This design was run with a modified .lib file in place of the original IHP SG13G2 PDK's. Gate delays, capacitances and power were changed (see the excerpt below), so these are not the results of the original IHP SG13G2. The PDK's .lef, .gds and wire RC files are unchanged.

### config.mk
export PLATFORM = ihp-sg13g2
export DESIGN_NAME = seq_alu_nbit_flat
export DESIGN_NICKNAME = d
export VERILOG_FILES = /design/src/rtl/seq_alu_nbit_if.sv /design/src/rtl/seq_alu_nbit.sv /design/src/flat_wrapper.sv
export SDC_FILE = /design/constraint.sdc
export NUM_CORES = 1
export LEC_CHECK = 0
export BUFFER_PORTS_ARGS = -buffer_cell sg13g2_buf_2
export CAP_MARGIN = 20
export CORE_ASPECT_RATIO = 1.4
export CORE_MARGIN = 20
export CORE_UTILIZATION = 56
export CTS_CLUSTER_SIZE = 4
export DETAILED_ROUTE_END_ITERATION = 8
export LIB_FILES = /design/modified/sg13g2_stdcell_typ_1p20V_25C.lib
export PLACE_DENSITY = 0.84
export SLEW_MARGIN = 10
export SYNTH_ARGS = -nofsm -noshare
export SYNTH_HDL_FRONTEND = slang
export SYNTH_SLANG_ARGS = --single-unit
### constraint.sdc
create_clock -name CLK -period 3.2 [get_ports CLK]
set_input_delay 0.64 -clock CLK [delete_from_list [all_inputs] [get_ports CLK]]
set_output_delay 0.64 -clock CLK [all_outputs]
set_load 0.02 [all_outputs]
### src/rtl/seq_alu_nbit_if.sv
// Operand/result streaming bus for seq_alu_nbit: valid/ready operand input and result output.
interface seq_alu_nbit_if #(
  parameter int unsigned W = 8
);
  logic         in_valid;
  logic         in_ready;
  logic [W-1:0] inbus;
  logic         out_valid;
  logic         out_ready;
  logic [W-1:0] outbus;
  logic         out_last;

  modport master (
    output in_valid, inbus, out_ready,
    input  in_ready, out_valid, outbus, out_last
  );

  modport slave (
    input  in_valid, inbus, out_ready,
    output in_ready, out_valid, outbus, out_last
  );
endinterface

### src/rtl/seq_alu_nbit.sv
// Sequential W-bit ALU: add, sub, Booth radix-2 signed multiply, non-restoring unsigned divide.
// Division is built only when SEQ_ALU_DIV_EN is defined; otherwise op=11 just flags err.
module seq_alu_nbit #(
  parameter int unsigned W = 8
) (
  input  logic       CLK,
  input  logic       Clr,
  input  logic       start,
  input  logic [1:0] op,
  output logic       busy,
  output logic       err,
  output logic       carry,
  seq_alu_nbit_if.slave bus
);
  localparam int unsigned CNT_W = $clog2(W + 1);

  localparam logic [1:0] OP_ADD = 2'b00;
  localparam logic [1:0] OP_SUB = 2'b01;
  localparam logic [1:0] OP_MUL = 2'b10;
  localparam logic [1:0] OP_DIV = 2'b11;

  typedef enum logic [3:0] {
    IDLE, LOAD_A, LOAD_Q, LOAD_M, CHECK, EXEC, CORR, OUT_A, OUT_Q
  } state_t;

  state_t           state;
  logic [1:0]       op_q;
  logic [W-1:0]     a;
  logic [W-1:0]     q;
  logic [W-1:0]     m;
  logic             q_1;
  logic [CNT_W-1:0] cnt;

  logic             is_sub;
  logic             is_addsub;
  logic [W:0]       addsub_res;
  logic [W:0]       mul_sum;

  // Booth add/sub done one bit wider so M = most negative value cannot overflow
  always_comb begin
    is_sub     = (op_q == OP_SUB);
    is_addsub  = (op_q == OP_ADD) || is_sub;
    addsub_res = {1'b0, a} + {1'b0, m ^ {W{is_sub}}} + (W+1)'(is_sub);
    unique case ({q[0], q_1})
      2'b01:   mul_sum = {a[W-1], a} + {m[W-1], m};
      2'b10:   mul_sum = {a[W-1], a} - {m[W-1], m};
      default: mul_sum = {a[W-1], a};
    endcase
  end

`ifdef SEQ_ALU_DIV_EN
  logic       r_msb;
  logic [W:0] div_shift;
  logic [W:0] div_r_next;

  // Partial remainder R = {r_msb, a}; shift in next dividend bit then add or subtract divisor
  always_comb begin
    div_shift  = {a, q[W-1]};
    div_r_next = r_msb ? (div_shift + {1'b0, m}) : (div_shift - {1'b0, m});
  end
`endif

  always_ff @(posedge CLK or posedge Clr) begin
    if (Clr) begin
      state <= IDLE;
      op_q  <= OP_ADD;
      a     <= '0;
      q     <= '0;
      m     <= '0;
      q_1   <= 1'b0;
      cnt   <= '0;
      err   <= 1'b0;
      carry <= 1'b0;
`ifdef SEQ_ALU_DIV_EN
      r_msb <= 1'b0;
`endif
    end else begin
      unique case (state)
        IDLE: begin
          if (start) begin
            op_q  <= op;
            err   <= 1'b0;
            carry <= 1'b0;
            cnt   <= '0;
            q_1   <= 1'b0;
            unique case (op)
              OP_MUL: begin
                a     <= '0;
                state <= LOAD_Q;
              end
`ifdef SEQ_ALU_DIV_EN
              OP_DIV:  state <= LOAD_A;
`else
              OP_DIV:  err <= 1'b1;
`endif
              default: state <= LOAD_A;
            endcase
          end
        end
        LOAD_A: if (bus.in_valid) begin
          a     <= bus.inbus;
          state <= (op_q == OP_DIV) ? LOAD_Q : LOAD_M;
        end
        LOAD_Q: if (bus.in_valid) begin
          q     <= bus.inbus;
          state <= LOAD_M;
        end
        LOAD_M: if (bus.in_valid) begin
          m     <= bus.inbus;
`ifdef SEQ_ALU_DIV_EN
          state <= (op_q == OP_DIV) ? CHECK : EXEC;
`else
          state <= EXEC;
`endif
        end
`ifdef SEQ_ALU_DIV_EN
        // Quotient would not fit in W bits (also catches divide by zero)
        CHECK: begin
          r_msb <= 1'b0;
          if (a >= m) begin
            err   <= 1'b1;
            state <= OUT_A;
          end else begin
            state <= EXEC;
          end
        end
        CORR: begin
          if (r_msb) a <= a + m;
          r_msb <= 1'b0;
          state <= OUT_A;
        end
`endif
        EXEC: begin
          if (is_addsub) begin
            {carry, a} <= addsub_res;
            state      <= OUT_A;
          end else if (op_q == OP_MUL) begin
            a     <= mul_sum[W:1];
            q     <= {mul_sum[0], q[W-1:1]};
            q_1   <= q[0];
            cnt   <= cnt + CNT_W'(1);
            if (cnt == CNT_W'(W - 1)) state <= OUT_A;
          end else begin
`ifdef SEQ_ALU_DIV_EN
            {r_msb, a} <= div_r_next;
            q          <= {q[W-2:0], ~div_r_next[W]};
            cnt        <= cnt + CNT_W'(1);
            if (cnt == CNT_W'(W - 1)) state <= CORR;
`else
            state <= IDLE;
`endif
          end
        end
        OUT_A: if (bus.out_ready) state <= is_addsub ? IDLE : OUT_Q;
        OUT_Q: if (bus.out_ready) state <= IDLE;
        default: state <= IDLE;
      endcase
    end
  end

  // Status and bus outputs are pure decodes of registered state
  assign busy          = (state != IDLE);
  assign bus.in_ready  = (state == LOAD_A) || (state == LOAD_Q) || (state == LOAD_M);
  assign bus.out_valid = (state == OUT_A) || (state == OUT_Q);
  assign bus.out_last  = ((state == OUT_A) && is_addsub) || (state == OUT_Q);
  assign bus.outbus    = (state == OUT_A) ? a : ((state == OUT_Q) ? q : '0);

endmodule

### src/flat_wrapper.sv
// flat-port wrapper written by rule: the top's interface ports become plain ports
module seq_alu_nbit_flat 
#(
  parameter int unsigned W = 8
)
  (CLK, Clr, start, op, busy, err, carry, bus_in_valid, bus_inbus, bus_out_ready, bus_in_ready, bus_out_valid, bus_outbus, bus_out_last);
  seq_alu_nbit_if #(.W(W)) bus_i ();
  input  logic CLK;
  input  logic Clr;
  input  logic start;
  input  logic [1:0] op;
  output logic busy;
  output logic err;
  output logic carry;
  input wire logic [$bits(bus_i.in_valid)-1:0] bus_in_valid;
  input wire logic [$bits(bus_i.inbus)-1:0] bus_inbus;
  input wire logic [$bits(bus_i.out_ready)-1:0] bus_out_ready;
  output wire logic [$bits(bus_i.in_ready)-1:0] bus_in_ready;
  output wire logic [$bits(bus_i.out_valid)-1:0] bus_out_valid;
  output wire logic [$bits(bus_i.outbus)-1:0] bus_outbus;
  output wire logic [$bits(bus_i.out_last)-1:0] bus_out_last;
  assign bus_i.in_valid = bus_in_valid;
  assign bus_i.inbus = bus_inbus;
  assign bus_i.out_ready = bus_out_ready;
  assign bus_in_ready = bus_i.in_ready;
  assign bus_out_valid = bus_i.out_valid;
  assign bus_outbus = bus_i.outbus;
  assign bus_out_last = bus_i.out_last;
  seq_alu_nbit #(.W(W)) u_core (.CLK(CLK), .Clr(Clr), .start(start), .op(op), .busy(busy), .err(err), .carry(carry), .bus(bus_i));
endmodule
### ihp-sg13g2_excerpts/config.mk
# Some lines of ihp-sg13g2/config.mk
# The design's config.mk overrides what is set with ?=.
export DONT_USE_CELLS += \
sg13g2_lgcp_1 \
sg13g2_sighold \
sg13g2_slgcp_1 \
sg13g2_dfrbp_2
export IO_PLACER_V ?= Metal2
export IO_PLACER_H ?= Metal3
export CORE_MARGIN ?= 17.5
export PLACE_DENSITY ?= 0.65
export MIN_ROUTING_LAYER    ?= Metal2
export MAX_ROUTING_LAYER    ?= Metal5
### ihp-sg13g2_excerpts/tech.lef
# Some lines of ihp-sg13g2/lef/sg13g2_tech.lef
LAYER Metal2
  TYPE ROUTING ;
  DIRECTION VERTICAL ;
  PITCH 0.48 ;
  WIDTH 0.20 ;
END Metal2
LAYER Metal3
  TYPE ROUTING ;
  DIRECTION HORIZONTAL ;
  PITCH 0.42 ;
  WIDTH 0.20 ;
END Metal3
LAYER Metal4
  TYPE ROUTING ;
  DIRECTION VERTICAL ;
  PITCH 0.48 ;
  WIDTH 0.20 ;
END Metal4
LAYER Metal5
  TYPE ROUTING ;
  DIRECTION HORIZONTAL ;
  PITCH 0.42 ;
  WIDTH 0.20 ;
END Metal5
# Some lines of ihp-sg13g2/lef/sg13g2_stdcell.lef
SITE CoreSite
  CLASS CORE ;
  SIZE 0.48 BY 3.78 ;
END CoreSite
### ihp-sg13g2_excerpts/setRC.tcl
# Some lines of ihp-sg13g2/setRC.tcl
# kohm/um and pF/um, for estimates until the routed wires are extracted.
set_layer_rc -layer Metal2 -resistance 2.53519E-03 -capacitance 1.69121E-04
set_layer_rc -layer Metal3 -resistance 1.54329E-03 -capacitance 1.82832E-04
set_layer_rc -layer Metal4 -resistance 6.31424E-04 -capacitance 1.66454E-04
set_layer_rc -layer Metal5 -resistance 6.84051E-04 -capacitance 8.57431E-05
set_wire_rc -signal -resistance 2.07259E-03 -capacitance 1.73072E-04
set_wire_rc -clock -resistance 2.48603E-03 -capacitance 1.44812E-04
### ihp-sg13g2_excerpts/modified/cells.lib
/* Modified .lib (not the original IHP SG13G2 values) */
/* Excerpt of the modified library that the flow read. Cells: for some kinds of gate, the type with
   the most total area after synthesis. It also covers part of the worst setup path after layout.
   Some of that path's arcs have their delay table, with only the index points near the path's slews
   and loads. Of an arc's conditions, only those that set its delay on the path are kept. The other
   tables are samples, cut to their first index points. Other cells, attributes and tables are
   omitted. */
/* /design/modified/sg13g2_stdcell_typ_1p20V_25C.lib (modified) */
library (sg13g2_stdcell_typ_1p20V_25C) {
  delay_model : table_lookup;
  capacitive_load_unit (1,pf);
  leakage_power_unit : "1pW";
  time_unit : "1ns";
  voltage_unit : "1V";
  nom_voltage : 1.2;
  power_lut_template (POWER_7x7ds1) {
    variable_1 : input_transition_time;
    variable_2 : total_output_net_capacitance;
  }
  lu_table_template (TIMING_DELAY_7x7ds1) {
    variable_1 : input_net_transition;
    variable_2 : total_output_net_capacitance;
  }
  power_lut_template (passive_POWER_7x1ds1) {
    variable_1 : input_transition_time;
  }
  cell (sg13g2_a21oi_1) {
    area : 9.072;
    cell_leakage_power : 87.0025;
    pin (Y) {
      direction : "output";
      function : "!((A1*A2)+B1)";
      internal_power () {
        related_pin : "B1";
        rise_power (POWER_7x7ds1) {
          index_1 ("0.0186, 0.0966");
          index_2 ("0.001, 0.0234, 0.039");
          values ( \
            "0.00130082, 0.00156036, 0.00153642", \
            "0.00126634, 0.00141601, 0.00144387" \
          );
        }
      }
    }
    pin (A1) {
      direction : "input";
      capacitance : 0.00434004;
      rise_capacitance : 0.00429972;
      fall_capacitance : 0.00438036;
    }
    pin (A2) {
      direction : "input";
      capacitance : 0.00439127;
      rise_capacitance : 0.00445798;
      fall_capacitance : 0.00432455;
    }
    pin (B1) {
      direction : "input";
      capacitance : 0.00414474;
      rise_capacitance : 0.00424627;
      fall_capacitance : 0.00404322;
    }
  }
  cell (sg13g2_a221oi_1) {
    area : 14.5152;
    pin (Y) {
      direction : "output";
      function : "!((A1*A2)+(B1*B2)+C1)";
      timing () {
        related_pin : "B2";
        timing_sense : negative_unate;
        timing_type : combinational;
        when : "(A1 * !A2 * B1 * !C1)";
        cell_rise (TIMING_DELAY_7x7ds1) {
          index_1 ("0.0966, 0.174, 0.3294");
          index_2 ("0.001, 0.0234");
          values ( \
            "0.186686, 0.462498", \
            "0.21576, 0.499147", \
            "0.260381, 0.569905" \
          );
        }
      }
    }
    pin (A1) {
      direction : "input";
      capacitance : 0.00427183;
      rise_capacitance : 0.0042354;
      fall_capacitance : 0.00430826;
    }
    pin (A2) {
      direction : "input";
      capacitance : 0.00432356;
      rise_capacitance : 0.00439309;
      fall_capacitance : 0.00425403;
    }
    pin (B1) {
      direction : "input";
      capacitance : 0.00421132;
      rise_capacitance : 0.00419934;
      fall_capacitance : 0.0042233;
    }
    pin (B2) {
      direction : "input";
      capacitance : 0.00434965;
      rise_capacitance : 0.00444276;
      fall_capacitance : 0.00425655;
    }
    pin (C1) {
      direction : "input";
      capacitance : 0.0041125;
      rise_capacitance : 0.00422405;
      fall_capacitance : 0.00400094;
    }
  }
  cell (sg13g2_and2_1) {
    area : 9.072;
    cell_leakage_power : 127.977;
    pin (X) {
      direction : "output";
      function : "(A*B)";
      timing () {
        related_pin : "A";
        timing_sense : positive_unate;
        timing_type : combinational;
        cell_rise (TIMING_DELAY_7x7ds1) {
          index_1 ("0.0186, 0.0966, 0.174");
          index_2 ("0.001, 0.0234, 0.039");
          values ( \
            "0.0722643, 0.147239, 0.194876", \
            "0.107351, 0.183387, 0.23094", \
            "0.130376, 0.207313, 0.255112" \
          );
        }
      }
    }
    pin (A) {
      direction : "input";
      capacitance : 0.00376299;
      rise_capacitance : 0.00376567;
      fall_capacitance : 0.0037603;
    }
    pin (B) {
      direction : "input";
      capacitance : 0.00375346;
      rise_capacitance : 0.00383246;
      fall_capacitance : 0.00367446;
    }
  }
  cell (sg13g2_buf_8) {
    area : 23.5872;
    cell_leakage_power : 394.833;
    pin (X) {
      direction : "output";
      function : "A";
      timing () {
        related_pin : "A";
        timing_sense : positive_unate;
        timing_type : combinational;
        cell_rise (TIMING_DELAY_7x7ds1) {
          index_1 ("0.0186, 0.0966, 0.174, 0.3294");
          index_2 ("0.001, 0.1872, 0.312");
          values ( \
            "0.0731902, 0.168611, 0.226077", \
            "0.122719, 0.21968, 0.276951", \
            "0.154942, 0.254475, 0.311623", \
            "0.201536, 0.306916, 0.363601" \
          );
        }
      }
    }
    pin (A) {
      direction : "input";
      capacitance : 0.0113925;
      rise_capacitance : 0.0115828;
      fall_capacitance : 0.0112022;
    }
  }
  cell (sg13g2_dfrbpq_1) {
    area : 48.9888;
    cell_leakage_power : 306.31;
    pin (Q) {
      direction : "output";
      function : "IQ";
    }
    pin (CLK) {
      direction : "input";
      capacitance : 0.00354519;
      rise_capacitance : 0.00380077;
      fall_capacitance : 0.00324701;
      internal_power () {
        rise_power (passive_POWER_7x1ds1) {
          index_1 ("0.0186, 0.0966");
          values ( \
            "0.00673855, 0.0065029" \
          );
        }
      }
    }
    pin (D) {
      direction : "input";
      capacitance : 0.00181711;
      rise_capacitance : 0.0018042;
      fall_capacitance : 0.00183004;
    }
    pin (RESET_B) {
      direction : "input";
      capacitance : 0.00651092;
      rise_capacitance : 0.00652364;
      fall_capacitance : 0.00650033;
    }
    ff (IQ,IQN) {
      clear : "RESET_B'";
      clocked_on : "CLK";
      next_state : "D";
    }
  }
  cell (sg13g2_dfrbpq_2) {
    area : 50.8032;
    pin (Q) {
      direction : "output";
      function : "IQ";
      timing () {
        related_pin : "CLK";
        timing_sense : non_unate;
        timing_type : rising_edge;
        cell_rise (TIMING_DELAY_7x7ds1) {
          index_1 ("0.0186, 0.0966");
          index_2 ("0.001, 0.0468");
          values ( \
            "0.316535, 0.452173", \
            "0.387503, 0.523124" \
          );
        }
      }
    }
    pin (CLK) {
      direction : "input";
      capacitance : 0.0035572;
      rise_capacitance : 0.00381321;
      fall_capacitance : 0.00325851;
    }
    pin (D) {
      direction : "input";
      capacitance : 0.0018218;
      rise_capacitance : 0.00180906;
      fall_capacitance : 0.00183455;
    }
    pin (RESET_B) {
      direction : "input";
      capacitance : 0.00656732;
      rise_capacitance : 0.00658058;
      fall_capacitance : 0.00655628;
    }
    ff (IQ,IQN) {
      clear : "RESET_B'";
      clocked_on : "CLK";
      next_state : "D";
    }
  }
  cell (sg13g2_inv_1) {
    area : 5.4432;
    cell_leakage_power : 42.2121;
    pin (Y) {
      direction : "output";
      function : "!(A)";
      timing () {
        related_pin : "A";
        timing_sense : negative_unate;
        timing_type : combinational;
        cell_rise (TIMING_DELAY_7x7ds1) {
          index_1 ("0.0186, 0.0966");
          index_2 ("0.001, 0.0234");
          values ( \
            "0.0298188, 0.123101", \
            "0.0577584, 0.1847" \
          );
        }
      }
    }
    pin (A) {
      direction : "input";
      capacitance : 0.00335492;
      rise_capacitance : 0.00341546;
      fall_capacitance : 0.00329438;
    }
  }
  cell (sg13g2_mux2_1) {
    area : 18.144;
    cell_leakage_power : 169.974;
    pin (X) {
      direction : "output";
      function : "(!S*A0)+(S*A1)";
      timing () {
        related_pin : "A0";
        timing_sense : positive_unate;
        timing_type : combinational;
        cell_rise (TIMING_DELAY_7x7ds1) {
          index_1 ("0.0186, 0.0966, 0.174");
          index_2 ("0.001, 0.0234, 0.039");
          values ( \
            "0.087094, 0.164946, 0.213881", \
            "0.126244, 0.204463, 0.253504", \
            "0.152886, 0.232089, 0.281288" \
          );
        }
      }
    }
    pin (A0) {
      direction : "input";
      capacitance : 0.00392058;
      rise_capacitance : 0.00398044;
      fall_capacitance : 0.00386069;
    }
    pin (A1) {
      direction : "input";
      capacitance : 0.0040673;
      rise_capacitance : 0.00412693;
      fall_capacitance : 0.00400767;
    }
    pin (S) {
      direction : "input";
      capacitance : 0.00712094;
      rise_capacitance : 0.00718619;
      fall_capacitance : 0.00705568;
    }
  }
  cell (sg13g2_nand2_1) {
    area : 7.2576;
    cell_leakage_power : 40.6228;
    pin (Y) {
      direction : "output";
      function : "!(A*B)";
    }
    pin (A) {
      direction : "input";
      capacitance : 0.00398258;
      rise_capacitance : 0.00404014;
      fall_capacitance : 0.00392502;
    }
    pin (B) {
      direction : "input";
      capacitance : 0.00410981;
      rise_capacitance : 0.00427252;
      fall_capacitance : 0.00394708;
    }
  }
  cell (sg13g2_nand2b_1) {
    area : 9.072;
    pin (Y) {
      direction : "output";
      function : "!(!A_N*B)";
      timing () {
        related_pin : "A_N";
        timing_sense : positive_unate;
        timing_type : combinational;
        cell_rise (TIMING_DELAY_7x7ds1) {
          index_1 ("0.0186, 0.0966");
          index_2 ("0.001, 0.0234");
          values ( \
            "0.0942827, 0.212789", \
            "0.154648, 0.274188" \
          );
        }
      }
    }
    pin (A_N) {
      direction : "input";
      capacitance : 0.00309421;
      rise_capacitance : 0.0031355;
      fall_capacitance : 0.00305292;
    }
    pin (B) {
      direction : "input";
      capacitance : 0.00417501;
      rise_capacitance : 0.00433832;
      fall_capacitance : 0.00401172;
    }
  }
  cell (sg13g2_nor2_1) {
    area : 7.2576;
    cell_leakage_power : 62.1926;
    pin (Y) {
      direction : "output";
      function : "!(A+B)";
    }
    pin (A) {
      direction : "input";
      capacitance : 0.00310149;
      rise_capacitance : 0.00307242;
      fall_capacitance : 0.00313056;
    }
    pin (B) {
      direction : "input";
      capacitance : 0.00297744;
      rise_capacitance : 0.00305263;
      fall_capacitance : 0.00290225;
    }
  }
  cell (sg13g2_nor3_2) {
    area : 16.3296;
    pin (Y) {
      direction : "output";
      function : "!(A+B+C)";
      timing () {
        related_pin : "C";
        timing_sense : negative_unate;
        timing_type : combinational;
        cell_fall (TIMING_DELAY_7x7ds1) {
          index_1 ("0.0186, 0.0966");
          index_2 ("0.001, 0.0468");
          values ( \
            "0.0254223, 0.087045", \
            "0.050333, 0.140895" \
          );
        }
      }
    }
    pin (A) {
      direction : "input";
      capacitance : 0.00587488;
      rise_capacitance : 0.00580779;
      fall_capacitance : 0.00594198;
    }
    pin (B) {
      direction : "input";
      capacitance : 0.00586684;
      rise_capacitance : 0.00586515;
      fall_capacitance : 0.00586851;
    }
    pin (C) {
      direction : "input";
      capacitance : 0.00568329;
      rise_capacitance : 0.00585801;
      fall_capacitance : 0.00550855;
    }
  }
  cell (sg13g2_o21ai_1) {
    area : 9.072;
    cell_leakage_power : 75.984;
    pin (Y) {
      direction : "output";
      function : "!((A1+A2)*B1)";
      timing () {
        related_pin : "A2";
        timing_sense : negative_unate;
        timing_type : combinational;
        cell_fall (TIMING_DELAY_7x7ds1) {
          index_1 ("0.0966, 0.174, 0.3294");
          index_2 ("0.001, 0.0234");
          values ( \
            "0.103233, 0.278423", \
            "0.124198, 0.326126", \
            "0.148998, 0.402945" \
          );
        }
      }
    }
    pin (A1) {
      direction : "input";
      capacitance : 0.00505732;
      rise_capacitance : 0.00519627;
      fall_capacitance : 0.00491838;
    }
    pin (A2) {
      direction : "input";
      capacitance : 0.0050109;
      rise_capacitance : 0.00529131;
      fall_capacitance : 0.00473049;
    }
    pin (B1) {
      direction : "input";
      capacitance : 0.00481445;
      rise_capacitance : 0.00494943;
      fall_capacitance : 0.00467946;
    }
  }
  cell (sg13g2_or2_1) {
    area : 9.072;
    cell_leakage_power : 114.895;
    pin (X) {
      direction : "output";
      function : "(A+B)";
    }
    pin (A) {
      direction : "input";
      capacitance : 0.00259219;
      rise_capacitance : 0.00258227;
      fall_capacitance : 0.0026021;
    }
    pin (B) {
      direction : "input";
      capacitance : 0.00241198;
      rise_capacitance : 0.00246641;
      fall_capacitance : 0.00235753;
    }
  }
  cell (sg13g2_or4_1) {
    area : 14.5152;
    pin (X) {
      direction : "output";
      function : "(A+B+C+D)";
      timing () {
        related_pin : "B";
        timing_sense : positive_unate;
        timing_type : combinational;
        cell_fall (TIMING_DELAY_7x7ds1) {
          index_1 ("0.0186, 0.0966, 0.174");
          index_2 ("0.001, 0.0234");
          values ( \
            "0.219403, 0.324592", \
            "0.2515, 0.356879", \
            "0.275465, 0.381582" \
          );
        }
      }
    }
    pin (A) {
      direction : "input";
      capacitance : 0.00271724;
      rise_capacitance : 0.00273107;
      fall_capacitance : 0.00270341;
    }
    pin (B) {
      direction : "input";
      capacitance : 0.00262201;
      rise_capacitance : 0.00265886;
      fall_capacitance : 0.00258516;
    }
    pin (C) {
      direction : "input";
      capacitance : 0.00258761;
      rise_capacitance : 0.00264114;
      fall_capacitance : 0.00253409;
    }
    pin (D) {
      direction : "input";
      capacitance : 0.0025014;
      rise_capacitance : 0.0026109;
      fall_capacitance : 0.00239191;
    }
  }
  cell (sg13g2_xnor2_1) {
    area : 14.5152;
    cell_leakage_power : 155.814;
    pin (Y) {
      direction : "output";
      function : "!(A^B)";
      timing () {
        related_pin : "B";
        timing_sense : positive_unate;
        timing_type : combinational;
        when : "A";
        cell_rise (TIMING_DELAY_7x7ds1) {
          index_1 ("0.174, 0.3294, 0.6408, 1.263");
          index_2 ("0.001, 0.0234");
          values ( \
            "0.226323, 0.355081", \
            "0.282409, 0.415812", \
            "0.360518, 0.506383", \
            "0.462764, 0.63163" \
          );
        }
      }
      internal_power () {
        related_pin : "B";
        rise_power (POWER_7x7ds1) {
          index_1 ("0.0186, 0.0966, 0.174");
          index_2 ("0.001, 0.0234");
          values ( \
            "0.00668191, 0.00665414", \
            "0.00639867, 0.0065311", \
            "0.00640336, 0.00654281" \
          );
        }
      }
    }
    pin (A) {
      direction : "input";
      capacitance : 0.00837647;
      rise_capacitance : 0.00842592;
      fall_capacitance : 0.00832701;
    }
    pin (B) {
      direction : "input";
      capacitance : 0.00758158;
      rise_capacitance : 0.00761332;
      fall_capacitance : 0.00754984;
    }
  }
}
# results with the modified .lib
== Cells and area after synthesis, for the excerpt's cell types ==
Cells by type
  dfrbpq_1: count 37, area 1812.6 um^2
  xnor2_1: count 35, area 508.0 um^2
  a21oi_1: count 42, area 381.0 um^2
  o21ai_1: count 42, area 381.0 um^2
  nor2_1: count 45, area 326.6 um^2
  nand2_1: count 42, area 304.8 um^2
  mux2_1: count 16, area 290.3 um^2
  buf_8: count 9, area 212.3 um^2
  a221oi_1: count 12, area 174.2 um^2
  inv_1: count 30, area 163.3 um^2
  and2_1: count 13, area 117.9 um^2
  nand2b_1: count 7, area 63.5 um^2
  or2_1: count 7, area 63.5 um^2
  nor3_2: count 1, area 16.3 um^2
  or4_1: count 1, area 14.5 um^2
  other types (22): count 115, area 1202.0 um^2
  total: count 454, area 6032.0 um^2

== Slew, load and delay along the final worst setup path ==
Loads are pin plus wire capacitance. Wire resistance can move a delay away from a plain table lookup.
Launch
  path type: register -> register
  launch clock arrival: 0.3216 ns
Arcs
  dfrbpq_2: timing arc CLK -> Q, transitions rise -> rise, input wire delay 0.0000 ns, slew at the input 0.0557 ns, fanout 5, load capacitance 0.0361 pF, cell delay 0.4540 ns
  buf_8: timing arc A -> X, transitions rise -> rise, input wire delay 0.0006 ns, slew at the input 0.1580 ns, fanout 4, load capacitance 0.0196 pF, cell delay 0.1581 ns
  nand2b_1: timing arc A_N -> Y, transitions rise -> rise, input wire delay 0.0002 ns, slew at the input 0.0388 ns, fanout 1, load capacitance 0.0065 pF, cell delay 0.1390 ns
  o21ai_1: timing arc A2 -> Y, transitions rise -> fall, input wire delay 0.0000 ns, slew at the input 0.1356 ns, fanout 1, load capacitance 0.0058 pF, cell delay 0.1543 ns
  a221oi_1: timing arc C1 -> Y, transitions fall -> rise, input wire delay 0.0000 ns, slew at the input 0.1066 ns, fanout 2, load capacitance 0.0120 pF, cell delay 0.2419 ns
  buf_2: timing arc A -> X, transitions rise -> rise, input wire delay 0.0002 ns, slew at the input 0.2883 ns, fanout 4, load capacitance 0.0367 pF, cell delay 0.2652 ns
  nand2_2: timing arc B -> Y, transitions rise -> fall, input wire delay 0.0003 ns, slew at the input 0.1164 ns, fanout 1, load capacitance 0.0061 pF, cell delay 0.1336 ns
  a21oi_1: timing arc A2 -> Y, transitions fall -> rise, input wire delay 0.0000 ns, slew at the input 0.1042 ns, fanout 1, load capacitance 0.0064 pF, cell delay 0.1616 ns
  o21ai_1: timing arc A1 -> Y, transitions rise -> fall, input wire delay 0.0001 ns, slew at the input 0.1233 ns, fanout 1, load capacitance 0.0066 pF, cell delay 0.1745 ns
  a221oi_1: timing arc B2 -> Y, transitions fall -> rise, input wire delay 0.0001 ns, slew at the input 0.1088 ns, fanout 1, load capacitance 0.0164 pF, cell delay 0.3820 ns
  xnor2_1: timing arc B -> Y, transitions rise -> rise, input wire delay 0.0004 ns, slew at the input 0.3612 ns, fanout 1, load capacitance 0.0043 pF, cell delay 0.3102 ns
  buf_2: timing arc A -> X, transitions rise -> rise, input wire delay 0.0000 ns, slew at the input 0.2217 ns, fanout 2, load capacitance 0.0137 pF, cell delay 0.1950 ns
  nor3_2: timing arc C -> Y, transitions rise -> fall, input wire delay 0.0002 ns, slew at the input 0.0599 ns, fanout 1, load capacitance 0.0088 pF, cell delay 0.0517 ns
  or4_1: timing arc B -> X, transitions fall -> fall, input wire delay 0.0001 ns, slew at the input 0.0828 ns, fanout 1, load capacitance 0.0039 pF, cell delay 0.2595 ns
End of the path
  arrival: 3.4048 ns
  required time: 3.3110 ns
  setup slack: -0.0938 ns

# results with the modified .lib
==> impl_results.md <==
* Unrepaired setup endpoints after global routing: yes
* Hold-fix buffers, CTS at 0
* Crit path capture: u_core.a[4]$_DFFE_PP0P_
* Worst path depth at 13
* CTS Buffer Depth at 2
* Worst Setup End Kind: flip-flop
* Avg WL per Cell at 25.1 µm
* Setup WS post-layout at -0.0938 ns
* Slew at the pin closest to its max-slew limit at 0.501 ns
* Register area share after synthesis at 30.0%
* Max Slew Vio Count at 0
* Layout cell share with drive strength beyond 1 at 15.3%
* Slowest-stage cell, CP: dfrbpq_2
* Num rows at 31
* Max-fanout violation count at 0
* Worst Path Arrival at 3.40 ns
* Vias per cell at 6.79
* Starting density of the core at 58.9%
* Setup Skew at 0.00647 ns
* Seq cells post-synth at 37
* Number of top-level pins at 29
* Relative max-transition margin at 80.0%
* Largest area contributor in the netlist: dfrbpq_1
* Initial antenna violation count at 0
* Reg2reg path depth at 13
* Number of well taps at 0
* Top delay family on crit path: compound AO/OA/AOI/OAI gates
* Chip width at 128 µm
* Syn Nets at 469
* Drt total wl at 14,000 µm
* Unique masters post-synth at 37
* Buffers and inverters on the worst path at 3
* Final min period at 3.29 ns
* GP Congestion at 0.528
* Drt first pass iters at 4
* Status: finished with violations
* Clk slew on worst S/H paths at 0.06 ns
* R2R setup slack at -0.09 ns
* Worst endpoint required time at 3.31 ns
* DIE AREA at 20,800 µm²
* Yosys warnings at 1
* Hold crit path type: input port to flip-flop
* Detailed placement HPWL at 10,500 µm
* Diodes inserted at 0
* Top cells by area, synth: dfrbpq_1 30%, xnor2_1 8.4%, a21oi_1 6.3%
* Congestion Overflow GR at 0
* Clk Latency, worst-skew pair at 0.33 ns
* First-pass GRT wire length at 20,900 µm
* Core area at 10,200 µm²
* DRT iter0 DRCs at 345
* Final period util at 103%
* Die Span Y at 163 µm
* Final setup viols at 3
* Dominant synthesized flop cell: dfrbpq_1
* I/O Buffers at 28
* DRC violations left at 0
* Mapped cell area at 6030 µm²
* Failing checks: setup timing
* Worst setup SP type: flip-flop
* Critical Path Max Stage Delay at 0.45 ns
* Crit Path Class: flip-flop to flip-flop
* Num Clock Sinks at 37
* Filler Cell Count at 502
* Fin Hold WS at 0.584 ns
* Via count at 3,773
* Largest net degree at the start of global routing at 9
* Final core occ at 67.0%
* Syn Area/Cell at 13.3 µm²
* CTS buffer count at 9
* Fin nets at 570
* Antenna Violating Nets Remaining at 0
* Final Hold Vio Count at 0
* Max Fclk at 304 MHz
* Synth-to-layout area growth at 13.6%
* Dpl ws at -0.0740 ns
* Vias in the first global route at 3,250
* Post-synth top area share at 30.0%
* Crit-path max FO at 5
* H-Tree Depth at 3
* Critical path origin: u_core.m[1]$_DFFE_PP0P_
* Maxcap violations at 0
* Reg2reg end: u_core.a[4]$_DFFE_PP0P_
* Cell count after synthesis at 454
* CTS tree: built
* Clock root buffer: buf_4
* GRT Util Overall at 8.92%
* Reg2reg start: u_core.m[1]$_DFFE_PP0P_
* Critical-path cell list: buf_8 > nand2b_1 > o21ai_1 > a221oi_1 > buf_2 > nand2_2 > a21oi_1 > o21ai_1 > a221oi_1 > xnor2_1 > buf_2 > nor3_2 > or4_1
## state kept, by name, indices dropped and copies added, names as in the netlist
register and flops:
u_core.q_1 1, u_core.cnt 4, u_core.op_q 2, u_core.err 1, u_core.state 4, u_core.a 8
u_core.m 8, u_core.q 8, u_core.carry 1
## worst min-delay path by stage
stage	from	endpoint	slack [ns]	cells past startpoint
floorplan	u_core.q[7]$_DFFE_PP0P_	u_core.q[7]$_DFFE_PP0P_	0.55	1
global placement	u_core.q[3]$_DFFE_PP0P_	u_core.q[3]$_DFFE_PP0P_	0.57	2
detailed placement	u_core.q[1]$_DFFE_PP0P_	u_core.q[1]$_DFFE_PP0P_	0.58	2
CTS	op[0]	u_core.op_q[0]$_DFFE_PP0P_	0.57	2
global route	op[1]	u_core.op_q[1]$_DFFE_PP0P_	0.56	2
finish	op[0]	u_core.op_q[0]$_DFFE_PP0P_	0.58	2
## worst register-to-register path, stage delays in order, from the launching register on
cell,delay [ns]
dfrbpq_2,0.45
buf_8,0.16
nand2b_1,0.14
o21ai_1,0.15
a221oi_1,0.24
buf_2,0.27
nand2_2,0.13
a21oi_1,0.16
o21ai_1,0.17
a221oi_1,0.38
xnor2_1,0.31
buf_2,0.20
nor3_2,0.05
or4_1,0.26
## per-layer routing
layer   wire, µm  part of all wire [%]  vias to the layer above  global-route usage [%]
Metal1         -                     -                     1783                       -
Metal2      7340                    52                     1707                    26.0
Metal3      4950                    35                      279                    11.2
Metal4      1680                    12                        4                   0.271
Metal5        11                 0.079                        -                       0
## per-stage QoR
| step | cells | setup TNS (ns) | area (µm²) |
|---|---|---|---|
| final | 556 | -0.192 | 6850 |
| after detailed placement | 521 | -0.197 | 6420 |
| after floorplan | 454 | -0.0261 | 6030 |
| after CTS | 538 | -0.000250 | 6640 |
| after global routing | 556 | -1.56 | 6850 |
| after global placement | 521 | 0 | 6420 |
## cells by family after synthesis
kind of cell	Yosys count	share of synthesized area [%]
AOI/OAI and AO/OA	124	20.7
buffers and inverters	69	10.6
and+or+nand+nor	168	23.8
DFF	37	30.0
muxes	17	5.44
xor gates and xnor gates	39	9.38
## repair_timing
action                                  CTS  global route
resized for setup                         7            20
endpoints found under the setup margin    5             6
pin swaps                                 9            27
setup buffers                             6            18
## cells in the mapped netlist, types with 12 or more instances
cell	instances
nor3_1	12
nand3_1	14
inv_1	30
o21ai_1	42
nand2_1	42
a221oi_1	12
buf_1	21
mux2_1	16
dfrbpq_1	37
a21oi_1	42
nor2_1	45
xnor2_1	35
and2_1	13
a22oi_1	24
## final cells by class
cell class,instances,area [µm²],area share [%]
Clock buffer,12,158,2.30
Inverter,31,171,2.49
Multi-Input combinational cell,348,3630,52.9
Sequential cell,37,1820,26.6
Timing Repair Buffer,128,1080,15.7
## cells in the final DEF, fill, tap and decap left out, types with 11 or more instances in the layout
cell       n
nand3_1   14
buf_4     12
dfrbpq_1  32
nor3_1    11
a22oi_1   24
buf_1     79
inv_1     30
a221oi_1  12
xnor2_1   35
o21ai_1   42
a21oi_1   40
and2_1    13
nand2_1   36
nor2_1    43
mux2_1    16
buf_2     46
Power is not shown: default switching activity piles up to over one toggle a cycle in this logic, so the estimate is an artifact.
